[src/rtl/gpio_pattern_seq_pkg.sv]
// Shared types and default sizing for the GPIO pattern sequencer.
package gpio_pattern_seq_pkg;

  localparam int unsigned DefDepth  = 8;
  localparam int unsigned DefTimerW = 16;
  localparam int unsigned MaxTimerW = 32;
  localparam int unsigned PassCntW  = 16;

  typedef enum logic [1:0] {
    IDLE,
    ISSUE,
    HOLD
  } state_e;

  // hold is sized for the widest supported TimerW; narrower builds zero-extend.
  typedef struct packed {
    logic [31:0]          mask;
    logic [31:0]          data;
    logic [MaxTimerW-1:0] hold;
  } entry_t;

endpackage

[src/rtl/gpio_pattern_seq_tbl.sv]
// Pattern table: flop array with one write port and one combinational read port.
module gpio_pattern_seq_tbl
  import gpio_pattern_seq_pkg::*;
#(
  parameter int unsigned Depth = DefDepth
) (
  input  logic                     clk_i,
  input  logic                     rst_ni,
  input  logic                     we,
  input  logic [$clog2(Depth)-1:0] waddr,
  input  entry_t                   wentry,
  input  logic [$clog2(Depth)-1:0] raddr,
  output entry_t                   rentry
);

  entry_t mem [Depth];

  // NOTE: the array is flop-based, so it can be reset; a RAM macro could not be.
  always_ff @(posedge clk_i or negedge rst_ni) begin
    if (!rst_ni) begin
      for (int i = 0; i < Depth; i++) mem[i] <= '0;
    end else if (we) begin
      mem[waddr] <= wentry;
    end
  end

  assign rentry = mem[raddr];

endmodule

[src/rtl/gpio_pattern_seq.sv]
// Plays a table of masked GPIO writes with per-entry hold times.
// Optional pass counter: define GPIO_PATTERN_SEQ_PASS_CNT_EN to build it.
module gpio_pattern_seq
  import gpio_pattern_seq_pkg::*;
#(
  parameter int unsigned Depth  = DefDepth,
  parameter int unsigned TimerW = DefTimerW
) (
  input  logic                     clk_i,
  input  logic                     rst_ni,
  input  logic                     cfg_we_i,
  input  logic [$clog2(Depth)-1:0] cfg_addr_i,
  input  logic [31:0]              cfg_mask_i,
  input  logic [31:0]              cfg_data_i,
  input  logic [TimerW-1:0]        cfg_hold_i,
  input  logic                     start_i,
  input  logic                     stop_i,
  input  logic                     loop_i,
  input  logic [$clog2(Depth):0]   len_i,
  output logic                     wr_valid_o,
  output logic [31:0]              wr_mask_o,
  output logic [31:0]              wr_data_o,
  input  logic                     wr_ready_i,
  output logic                     busy_o,
  output logic                     done_o,
  output logic [$clog2(Depth)-1:0] idx_o,
  output logic [PassCntW-1:0]      pass_cnt_o
);

  localparam int unsigned AW = $clog2(Depth);
  localparam logic [AW:0] DepthLen = (AW+1)'(Depth);

  state_e            state;
  logic [AW-1:0]     idx;
  logic [AW-1:0]     len_last;
  logic              loop_q;
  logic [TimerW-1:0] timer;
  logic [AW:0]       len_clamped;
  logic [AW:0]       len_m1;
  logic              tbl_we;
  logic              last;
  logic              advance;
  entry_t            wr_entry;
  entry_t            rd_entry;
  logic              unused_hold;

  assign tbl_we  = cfg_we_i && (state == IDLE);
  assign wr_entry = '{mask: cfg_mask_i, data: cfg_data_i, hold: MaxTimerW'(cfg_hold_i)};

  gpio_pattern_seq_tbl #(
    .Depth(Depth)
  ) u_tbl (
    .clk_i (clk_i),
    .rst_ni(rst_ni),
    .we    (tbl_we),
    .waddr (cfg_addr_i),
    .wentry(wr_entry),
    .raddr (idx),
    .rentry(rd_entry)
  );

  assign unused_hold = ^rd_entry.hold;

  assign len_clamped = (len_i > DepthLen) ? DepthLen : len_i;
  assign len_m1      = len_clamped - (AW+1)'(1);
  assign last        = (idx == len_last);
  assign advance     = (state == HOLD) && (timer == '0);

  always_ff @(posedge clk_i or negedge rst_ni) begin
    if (!rst_ni) begin
      state      <= IDLE;
      idx        <= '0;
      len_last   <= '0;
      loop_q     <= 1'b0;
      timer      <= '0;
      wr_valid_o <= 1'b0;
      done_o     <= 1'b0;
    end else begin
      done_o <= 1'b0;
      if (stop_i) begin
        state      <= IDLE;
        wr_valid_o <= 1'b0;
      end else begin
        case (state)
          IDLE: begin
            if (start_i) begin
              if (len_clamped == '0) begin
                done_o <= 1'b1;
              end else begin
                len_last   <= len_m1[AW-1:0];
                loop_q     <= loop_i;
                idx        <= '0;
                wr_valid_o <= 1'b1;
                state      <= ISSUE;
              end
            end
          end
          ISSUE: begin
            if (wr_ready_i) begin
              timer      <= rd_entry.hold[TimerW-1:0];
              wr_valid_o <= 1'b0;
              state      <= HOLD;
            end
          end
          HOLD: begin
            if (timer != '0) begin
              timer <= timer - TimerW'(1);
            end else if (!last) begin
              idx        <= idx + AW'(1);
              wr_valid_o <= 1'b1;
              state      <= ISSUE;
            end else if (loop_q) begin
              idx        <= '0;
              wr_valid_o <= 1'b1;
              state      <= ISSUE;
            end else begin
              done_o <= 1'b1;
              state  <= IDLE;
            end
          end
          default: state <= IDLE;
        endcase
      end
    end
  end

  // The table cannot change while busy, so gating the live read is stable.
  assign wr_mask_o = wr_valid_o ? rd_entry.mask : '0;
  assign wr_data_o = wr_valid_o ? rd_entry.data : '0;
  assign busy_o    = (state != IDLE);
  assign idx_o     = idx;

`ifdef GPIO_PATTERN_SEQ_PASS_CNT_EN
  logic [PassCntW-1:0] pass_cnt;

  always_ff @(posedge clk_i or negedge rst_ni) begin
    if (!rst_ni) begin
      pass_cnt <= '0;
    end else if (!stop_i) begin
      if (state == IDLE && start_i) begin
        pass_cnt <= '0;
      end else if (advance && last && (pass_cnt != '1)) begin
        pass_cnt <= pass_cnt + PassCntW'(1);
      end
    end
  end

  assign pass_cnt_o = pass_cnt;
`else
  logic unused_advance;
  assign unused_advance = advance;
  assign pass_cnt_o     = '0;
`endif

endmodule

[config.mk]
export PLATFORM = ihp-sg13g2
export DESIGN_NAME = gpio_pattern_seq
export DESIGN_NICKNAME = d
export VERILOG_FILES = /design/src/rtl/gpio_pattern_seq_pkg.sv /design/src/rtl/gpio_pattern_seq_tbl.sv /design/src/rtl/gpio_pattern_seq.sv
export SDC_FILE = /design/constraint.sdc
export NUM_CORES = 1
export LEC_CHECK = 0
export BUFFER_PORTS_ARGS = -buffer_cell sg13g2_buf_2
export CAP_MARGIN = 10
export CELL_PAD_IN_SITES_DETAIL_PLACEMENT = 1
export CELL_PAD_IN_SITES_GLOBAL_PLACEMENT = 2
export CORE_MARGIN = 25
export CORE_UTILIZATION = 35
export DETAILED_ROUTE_END_ITERATION = 10
export GPL_ROUTABILITY_DRIVEN = 0
export HOLD_SLACK_MARGIN = 0.08
export PLACE_DENSITY_LB_ADDON = 0.1
export SYNTH_ARGS = -nofsm -noshare
export SYNTH_HDL_FRONTEND = slang
export SYNTH_SLANG_ARGS = --single-unit
export TNS_END_PERCENT = 30
[constraint.sdc]
create_clock -name clk_i -period 3.8 [get_ports clk_i]
set_clock_uncertainty 0.15 [all_clocks]
set_input_delay 0 -clock clk_i [delete_from_list [all_inputs] [get_ports clk_i]]
set_output_delay 0 -clock clk_i [all_outputs]
set_load 0.02 [all_outputs]
Yosys cells after proc, flatten, opt, wreduce, memory -nomap -nowiden
Index checks and enable logic that the tools add are counted.
W data, S select, Z words.

operators by class
  $add $sub $neg = 3
  multiply operators = 0
  div/mod/pow operators = 0
  order comparisons = 4
  equality and inequality tests = 14
  shift-type cells = 0
  multiplexer cells = 41
  bitwise gates (word level) = 4
  reductions and logical operators = 14

operator list
  operator                 count
  $bwmux W768              1
  $bmux W96 S3             1
  $demux W96 S3            1
  $mux W96                 3
  $mux W32                 2
  $mux W16                 2
  $pmux W16 S2             1
  $reduce_bool A16 Y1      1
  $sub A16 B1 Y16 const B  1
  $mux W1                  15
  $mux W3                  5
  $ne A3 B3 Y1 const B     5
  $reduce_and A4 Y1        3
  $reduce_and A6 Y1        2
  $mux W2                  5
  $ge A4 B4 Y1 const B     2
  $ne A2 B2 Y1 const B     4
  $not A3 Y4               2
  $pmux W2 S3              1
  $pmux W3 S2              1
  $reduce_bool A2 Y1       3
  $gt A4 B4 Y1 const B     1
  $logic_not A4 Y1         1
  $lt A4 B1 Y1 const B     1
  14 further kinds         16

storage, ports and cells
  bits in registers = 795
  latch bits = 0
  memory bits (writable) = 0
  bits in read-only memories = 0
  bits of input ports = 94
  output and inout bits = 86
  word-level logic and storage cells = 111
  memories = 0

Longest topological paths before layout
Gate-level depths: netlist of run 1.

  depth in word-level cells = 7
  mapped depth = 10
  mapped depth without buffers = 5

Modules after synthesis
Synthesis of run 1 repeated with hierarchy kept, for this count alone.

unflattened totals
  cells, all modules = 2,382
  area total of the unflattened synthesis = 67,852.5 µm²

by module, submodules not included
  module                times used  cells each  area an instance (µm²)  sequential area each (µm²)
  gpio_pattern_seq_tbl  1           2,077       63,972.1                37,623.4
  gpio_pattern_seq      1           305         3,880.4                 1,322.7

Least setup slack after synthesis of run 1
OpenSTA, ideal clock, no wires.

  kind = reg2reg
  from = register timer[1]
  to = register timer[2]
  library setup time = 119 ps
  arrival = 1,257 ps
  path slack = 2,274 ps
  stages on the path, launching flop included = 11
  path buffers = 5
  cell sequence = dfrbpq_1 buf_8 or4_1 buf_4 or4_1 buf_4 o21ai_1 buf_4 buf_16 a221oi_1 a21o_1

between the ends
  cells in the longest elaborated chain, start to end = 3
  elaborated cells between the ends (all ways) = 6

ends and longest elaborated chain
  element                                                        line                                              source
  start: declaration                                             gpio_pattern_seq.sv:37                            logic [TimerW-1:0] timer;
  start signal: assignment                                       gpio_pattern_seq.sv:100                           timer <= rd_entry.hold[TimerW-1:0];
  start signal: assignment                                       gpio_pattern_seq.sv:107                           timer <= timer - TimerW'(1);
  $sub A16 B1 Y16 / $reduce_bool A16 Y1 (equally long branches)  gpio_pattern_seq.sv:107, gpio_pattern_seq.sv:106
  $mux W16 / $ne A2 B1 Y1 (equally long branches)                n/a
  $pmux W16 S2 / $reduce_and A4 Y1 (equally long branches)       n/a

Several ways; a longest one is shown, not always the timed one. The select of a mux whose other input is x is not followed.
A chain may end at the register's enable or synchronous reset.

Worst setup path in the final report of run 1
  from = register state[1]
  to = register u_tbl.mem[85] in the netlist's numbering

between the ends
  cells in the longest elaborated chain, start to end = 2

ends and longest elaborated chain
  element                         line                        source
  start: declaration              gpio_pattern_seq.sv:33      state_e state;
  start signal: assignment        gpio_pattern_seq.sv:71      state <= IDLE;
  start signal: assignment        gpio_pattern_seq.sv:81      state <= IDLE;
  start signal: assignment        gpio_pattern_seq.sv:94      state <= ISSUE;
  $logic_not A2 Y1                gpio_pattern_seq.sv:47      assign tbl_we = cfg_we_i && (state == IDLE);
  $logic_and A1 B1 Y1             gpio_pattern_seq.sv:47
  end signal: indexed assignment  gpio_pattern_seq_tbl.sv:23  mem[waddr] <= wentry;
  end: declaration                gpio_pattern_seq_tbl.sv:16  entry_t mem [Depth];

No other way between the ends.

==> run metrics, run 1 <==
status=finished with violations; failing checks=fanout limit; Startpoint Class=flop; via density per instance=7.04; drt first pass iters=5; post-synth top area cell=dfrbpq_1; Post-route DRC=0; Port Buffers=163; first-pass GRT wire length=roughly 170 mm; worst-skew pair later-pin latency=approximately 350 ps; max-fanout violation count=1; Hold Slack=~150 ps; clock sink total=667; post-synthesis sequential area ratio=57.9%; clock power share=28.1%; Req. time, crit path=3880 ps; diode count=0; share of post-route cells with drive strength above 1=between 10% and 20%; CP bufs+invs=4; DP HPWL=84.3 mm; top-area cell type share of the netlist area=57.9%; setup TNS=0 ps; switching portion of total power=19.1%; vias in the first global route=21,200; WS Path Type=flop to flop; Power Dens Cells=354 nW/um2; largest net degree at the start of global routing=17; Detailed Route Iter0 Violations=619; Total Die Area=204,000 um2; Slew Viols, Final=0; Max VDD drop=~5.0 mV; dominant synthesized flop cell=dfrbpq_1; final hold viol count=0; Worst Tran Pin Value=570 ps; CP max stage delay=480 ps; P_int=18,900 uW; sequential share of power=55.0%; overall routing resource usage=7.45%; Post-synth top cells=mux2_1, dfrbpq_1, mux4_1, buf_1, buf_2; Synth Register Bits=667; largest fanout on the critical path=8; IO Count=180; Root Buffer=buf_16; Mean Syn Cell Area=27.5 um2; post-route ant nets=0; CTS H-tree lvls=4; fillcell total=9,546; Routed WL=117 mm; tap cells=0; post-CTS setup buffers=0; Mapped Cells=2,049; deepest clock path buffer count=3; Ys Warns=1; Yosys cell types=37; TritonCTS clock tree=built; Starting Density=35.5%; Post-CTS Hold Buffers=173; CTS Buf Count=slightly above 100; area delta synth->final=16.9%; CP top delay family=buffers and inverters; post-route minimum period=approximately 2600 ps; Die X=around 450 um; initial antenna violation count=1; RSZ-0062 raised after global routing=false; final period utilization=67.4%; largest cells by area after synthesis=dfrbpq_1, mux2_1, mux4_1, buf_1, buf_2; Core Util, Final=41.5%; GRT overflow=0; worst path cell trace=nor2_2, nand3_1, dlygate4sd3_1, inv_1, nand3_1, buf_1, buf_1, mux2_1; Routed WL per cell=approximately 46 um; P_leak=6.22 uW; highest clock rate=roughly 0.39 GHz; Gate power share=roughly 17%; Hold WC Path Type=input pin to flop; CTS clk-pin slew, worst paths=30 ps; crit path DAT=approximately 2600 ps; Die H=452 um; P_sw=4460 uW; critical path capture point type=flop; final setup violation count=0; # rows=about 110; post-synthesis cell area=56,400 um2; worst relative slew slack=between 70 and 80%; slowest CP cell=nand3_1; most common cell in the netlist=mux2_1; core area=159,000 um2; CTS resizes=0; Vias=around 18,000; Layout Nets=2,648; MaxCap Viol Count=0
state kept, by name, indices dropped and copies added (netlist names):
register	flops
wr_valid_o	1
len_last	3
u_tbl.mem	640
done_o	1
timer	16
idx_o	3
state	2
loop_q	1
layer usage:
metal / wire (um) / global-route usage, %
Metal5: 0 / 0
Metal2: 60800 / 17.1
Metal3: 56300 / 13.0
Metal4: 284 / 0
cells in the final DEF (no fill, tap or decap), types with 17 or more instances in the layout:
master,instances
and2_1,67
buf_1,289
buf_16,114
buf_2,176
dfrbpq_1,667
dlygate4sd3_1,173
inv_1,17
mux2_1,714
mux4_1,160
nand2_1,20
nor2_1,17
o21ai_1,34
tightest hold or removal path: cells and delay by family:
family   cells  cell delay (ps)
mux          1              120
buf+inv      2              480
final cells by class:
class                   instances  area (um2)  share of cell area, %
repair buffers                640        6550                   9.92
inverters                      17        92.5                  0.140
clock buffers                 114        5170                   7.84
flip-flops and latches        667       32700                   49.5
tie cells                      16         116                  0.176
multi-input cells            1111       21400                   32.4
kinds of logic (layout without fill, tap and decap cells):
kind of cell	after synthesis	in the layout	share of synthesized area [%]
muxes	874	874	33.8
and+or+nand+nor	159	159	2.67
xor gates and xnor gates	4	4	0.103
DFF	667	667	57.9
buffers and inverters	270	771	4.19
AOI/OAI and AO/OA	74	74	1.37
other	1	16	0.0129
stage by stage:
step / setup slack (ps) / cells / total power, uW / cell area, um2
floorplan: 2270 / 2064 / 15600 / 56500
global route: 987 / 2565 / 24200 / 66000
CTS: 1110 / 2565 / 23500 / 66000
finish: 1240 / 2565 / 23300 / 66000
global placement: 1520 / 2278 / 16800 / 58000
detailed placement: 1480 / 2278 / 16800 / 58000
power groups by stage:
stage          Clock, uW  Sequential, uW  Combinational (uW)
6_report            6550           12800                3950
4_1_cts             6620           12900                4040
2_1_floorplan          0           12600                2970
3_5_place_dp           0           12900                3900
3_3_place_gp           0           12900                3860
5_1_grt             6890           13000                4320
worst paths after layout:
kind / from / end / slack [ps] / cells after the start
worst max-delay path: state[1] / u_tbl.mem[85] / 1240 / 8
worst min-delay path: cfg_data_i[23] / u_tbl.mem[535] / 150 / 3
worst max register to register: state[1] / u_tbl.mem[85] / 1240 / 8
worst min register to register: timer[13] / timer[13] / 160 / 2
max in group asynchronous: rst_ni / u_tbl.mem[34] / 2040 / 7
min in group asynchronous: rst_ni / u_tbl.mem[559] / 210 / 2
Power figures use the tool's default switching activity.
==> inputs of run 2 (changes only) <==
==> constraint.sdc (replaced) <==
create_clock -name clk_i -period 2.3 [get_ports clk_i]
set_clock_uncertainty 0.15 [all_clocks]
set_input_delay 0 -clock clk_i [delete_from_list [all_inputs] [get_ports clk_i]]
set_output_delay 0 -clock clk_i [all_outputs]
set_load 0.02 [all_outputs]
==> run 2 against run 1 <==
The run still ends with fanout limit unresolved; clock power grew 65%; count of clock-buffer cells in the layout is the same; largest power group unchanged; hold slack improved by 5.1 ps; final cell count rose by 1.9%; sequential share of layout area decreased by 0.60 points; non-clock buffer count rose by 50; register-to-register slack got worse by 1100 ps; combinational power grew 68%.
==> run metrics, run 2 (synthesis gave the netlist of run 1 again) <==
status=finished with violations; failing checks=fanout limit; drt first pass iters=4; initial antenna violation count=2; via density per instance=7.00; Port Buffers=163; Vias=between 15,000 and 20,000; most frequent cells in the layout=mux2_1, dfrbpq_1, buf_1; Die X=452 um; Req. time, crit path=~2400 ps; Starting Density=35.5%; clock sink total=~670; post-CTS setup buffers=0; DP HPWL=86.4 mm; worst-skew pair later-pin latency=350 ps; Reg with most FFs=u_tbl.mem; Largest register FFs=640; Layout Nets=roughly 2,700; P_int=31,300 uW; final hold viol count=0; worst relative slew slack=79.7%; post-route minimum period=2240 ps; max-fanout violation count=1; P_sw=7430 uW; Core Util, Final=42.0%; CTS H-tree lvls=4; fillcell total=9,510; Max VDD drop=6.35 mV; final setup violation count=0; # rows=105; DR WL Metal4=just over 200 um; Tot Pwr=38,700 uW; area delta synth->final=18.4%; DRT Metal2 WL=between 60 and 70 mm; vias in the first global route=21,400; Worst Tran Pin Value=509 ps; area of the multi-input gates=21,400 um2; commonest non-fill, non-tap cell in the layout=mux2_1; Detailed Route Iter0 Violations=625; P_leak=6.18 uW; RSZ-0062 raised after global routing=false; Root Buffer=buf_16; largest net degree at the start of global routing=17; final period utilization=97.6%; sequential share of power=54.9%; WS Path Type=input pin to flop; Gate power share=17.2%; Power Dens Cells=579 nW/um2; WL Metal3=~57 mm; largest fanout on the critical path=5; MaxCap Viol Count=0; TritonCTS clock tree=built; GRT overflow=0; Routed WL=between 100 and 150 mm; Largest regs=u_tbl.mem x640, timer x16; Startpoint Class=input pin; tap cells=0; Routed WL per cell=45.5 um; deepest clock path buffer count=3; post-route ant nets=0; core area=159,000 um2; clock power share=28.0%; setup TNS=0 ps; Hold WC Path Type=input pin to flop; critical path capture point type=flop; crit path DAT=2320 ps; Die H=approximately 450 um; IO Count=180; CTS Buf Count=a little over 100; switching portion of total power=19.2%; first-pass GRT wire length=177 mm; highest clock rate=~0.45 GHz; Slew Viols, Final=0; diode count=0; share of post-route cells with drive strength above 1=14.6%; Post-route DRC=0; overall routing resource usage=7.56%; Total Die Area=between 200,000 and 250,000 um2; CTS clk-pin slew, worst paths=30 ps; sequential cell area=between 30,000 and 40,000 um2
## run 2: cell type report
cell class	instances	area share, %
clock buffers	114	7.74
inverters	17	0.139
multi-input cells	1111	32.0
flip-flops and latches	667	48.9
tie cells	16	0.174
repair buffers	690	11.0
## run 2: critical path, cell delays in order
cell           delay [ps]
dlygate4sd3_1         360
buf_2                  90
dlygate4sd3_1         410
nor3_2                 90
dlygate4sd3_1         410
a21oi_1               140
and2_1                170
nor2_2                170
a22oi_1                80
dlygate4sd3_1         400
## run 2: power by group through the flow
stage	Combinational [uW]	Sequential, uW	Clock [uW]
3_3_place_gp	6520	21300	0
4_1_cts	6800	21300	10900
2_1_floorplan	4900	20900	0
6_report	6640	21200	10800
5_1_grt	7270	21500	11400
3_5_place_dp	6560	21400	0
## run 2: path summary, 6_finish.rpt
path,slack [ps],startpoint,cells after the start,end
worst max register to register,170,state[1],8,u_tbl.mem[458]
worst min-delay path,150,cfg_mask_i[20],3,u_tbl.mem[372]
max in group asynchronous,930,rst_ni,6,u_tbl.mem[737]
worst min register to register,160,timer[13],2,timer[13]
worst max-delay path,60,len_i[0],10,wr_valid_o
min in group asynchronous,360,rst_ni,3,u_tbl.mem[329]
## run 2: what timing repair did
| item | in CTS | in global routing |
|---|---|---|
| resized for setup | 0 | 3 |
| setup endpoints to repair | 0 | 11 |
| hold buffers | 175 | 2 |
| hold endpoints to repair | 677 | 3 |
## run 2: metal layers
layer,part of all wire (%),track usage [%],vias to the layer above
Metal1,-,-,9281
Metal4,0.17,0,2
Metal2,52,17.5,8968
Metal5,0.012,0,-
Metal3,48,13.1,49
## run 2: per-stage QoR
stage	hold WS, ps	cells	instance area, um2	setup slack [ps]
finish	153	2615	66800	55.9
global route	95.7	2615	66800	2.49
CTS	81.0	2613	66800	54.1
detailed placement	27.3	2324	58700	348
global placement	21.4	2324	58700	403
floorplan	-68.2	2064	56500	774
==> inputs of run 3 (changes only) <==
--- a/config.mk
+++ b/config.mk
@@ -13,6 +13,7 @@
 export CORE_UTILIZATION = 35
 export DETAILED_ROUTE_END_ITERATION = 10
 export GPL_ROUTABILITY_DRIVEN = 0
+export GPL_TIMING_DRIVEN = 0
 export HOLD_SLACK_MARGIN = 0.08
 export PLACE_DENSITY_LB_ADDON = 0.1
 export SYNTH_ARGS = -nofsm -noshare
==> run 3 against run 2 <==
Design area shrank 0.66%; critical path type unchanged; the run still ends with fanout limit unresolved; maximum frequency grew 2.0%; largest power group unchanged; first-iteration DRC count grew 16%; combinational power grew 5.6%.
==> run metrics, run 3 (synthesis gave the netlist of run 1 again) <==
max-fanout violation count=1; Reg2Reg Depth=9; # rows=~110; crit path DAT=2280 ps; Post-Place Worst Slack=-651 ps; Startpoint Class=input pin; share of post-route cells with drive strength above 1=14.8%; vias in the first global route=21,500; WS Path Type=input pin to flop; Detailed Route Iter0 Violations=725; most frequent cells in the layout=mux2_1, dfrbpq_1, buf_1; overall routing resource usage=8.41%; P_int=31,400 uW; final worst setup slack=100 ps; GRT overflow=0; Largest regs=u_tbl.mem x640, timer x16; CP top delay family=buffers and inverters; switching portion of total power=between 10% and 20%; Layout Nets=2,688; Port Buffers=79; Routed WL=133 mm; DP HPWL=~98 mm; largest fanout on the critical path=5; Hold WC Path Type=input pin to asynchronous set/reset pin; Reg with most FFs=u_tbl.mem; worst relative slew slack=80.5%; Req. time, crit path=around 2400 ps; post-route minimum period=2200 ps; commonest non-fill, non-tap cell in the layout=mux2_1; CTS clk-pin slew, worst paths=30 ps; Slew Viols, Final=0; CTS H-tree lvls=4; Post-route DRC=0; P_sw=7630 uW; worst path cell trace=dlygate4sd3_1, buf_2, dlygate4sd3_1, nor3_2, dlygate4sd3_1, a21oi_1, and2_1, buf_1, nor2_2, o21ai_1, dlygate4sd3_1; clock power share=about 28%; final hold viol count=0; Worst Tran Pin Value=between 400 and 500 ps; Die X=452 um; Largest register FFs=640; largest net degree at the start of global routing=17; MaxCap Viol Count=0; RSZ-0062 raised after global routing=false; drt first pass iters=4; Total Die Area=204,000 um2; Root Buffer=buf_16; IO Count=between 150 and 200; Cells after DPL=2,392; TritonCTS clock tree=built; final period utilization=95.7%; Starting Density=35.5%; Routed WL per cell=50.9 um; post-route ant nets=0; fillcell total=9,511; worst-skew pair later-pin latency=roughly 350 ps; P_leak=just over 6 uW; Die H=452 um; Stages on worst setup path=11; failing checks=fanout limit; Vias=18,600; Max VDD drop=7.26 mV; CTS Buf Count=around 100; area of the multi-input gates=about 21,000 um2; area delta synth->final=17.6%; tap cells=0; via density per instance=7.14; sequential share of power=between 50% and 60%; Power Dens Cells=588 nW/um2; Core Util, Final=between 40% and 50%; Most common cell on crit path=dlygate4sd3_1; first-pass GRT wire length=190 mm; Register-to-Register Setup Slack=140 ps; core area=about 160,000 um2; highest clock rate=0.455 GHz; status=finished with violations; sequential cell area=32,700 um2; Gate power share=~18%; Final Non-Filler Cells=approximately 2,600; slowest CP cell=dlygate4sd3_1; deepest clock path buffer count=3; critical path capture point type=flop; final setup violation count=0; CP bufs+invs=6; CP max stage delay=~410 ps; diode count=0; clock sink total=~670; initial antenna violation count=1
## run 3: cell types whose count changed in the layout (fill, tap and decap cells not counted)
cell and change:
dlygate4sd3_1 -77, buf_4 +27, buf_16 +1, buf_8 +10, buf_1 +65, buf_2 -36
## run 3: repair_timing
action                                  in CTS  in global routing
endpoints found under the setup margin     192                291
setup buffers                                0                  1
hold buffers                               100                  0
gates resized for setup                     99                 16
pin swaps                                    0                  1
hold endpoints to repair                   662                  0
## run 3: metal layers
metal	track usage, %	vias to the layer above	wire [um]
Metal1	-	9258	-
Metal2	20.0	9257	70300
Metal3	14.1	83	61500
Metal4	0.0389	0	726
Metal5	0	-	0
## run 3: worst min-delay path, cell delays in order
cell	delay, ps
buf_2	90
buf_1	220
buf_1	190
## run 3: stage by stage
step | TNS (ps) | total power, uW | hold slack [ps] | instance area, um2
after floorplan | 0 | 25800 | -68.2 | 56500
after global routing | 0 | 40400 | 99.7 | 66400
after detailed placement | -23280 | 28100 | 13.9 | 59100
after global placement | -4045450 | 28200 | 4.23 | 57300
final | 0 | 39000 | 122 | 66400
after CTS | 0 | 39200 | 88.3 | 66300
## run 3: final cells by class
cell class                      count  area share, %
Tie cell                           16          0.175
Inverter                           17          0.139
Sequential cell                   667           49.2
Clock buffer                      114           7.79
Multi-Input combinational cell   1111           32.2
Buffer                            251           3.47
Timing Repair Buffer              429           6.96
## run 3: path summary, 6_finish.rpt
kind | to | start
setup / recovery | state[0] | len_i[2]
hold / removal | u_tbl.mem[15] | rst_ni
setup reg to reg | timer[5] | idx_o[0]
hold reg to reg | timer[10] | timer[10]
max in group asynchronous | u_tbl.mem[627] | rst_ni
min in group clk_i | timer[10] | timer[10]
## run 3: power by group through the flow
stage	clock, uW	sequential [uW]	combinational (uW)
detailed placement	0	21300	6850
global route	11400	21400	7620
CTS	10900	21200	7130
finish	10900	21100	7010
global placement	0	21700	6490
floorplan	0	20900	4900
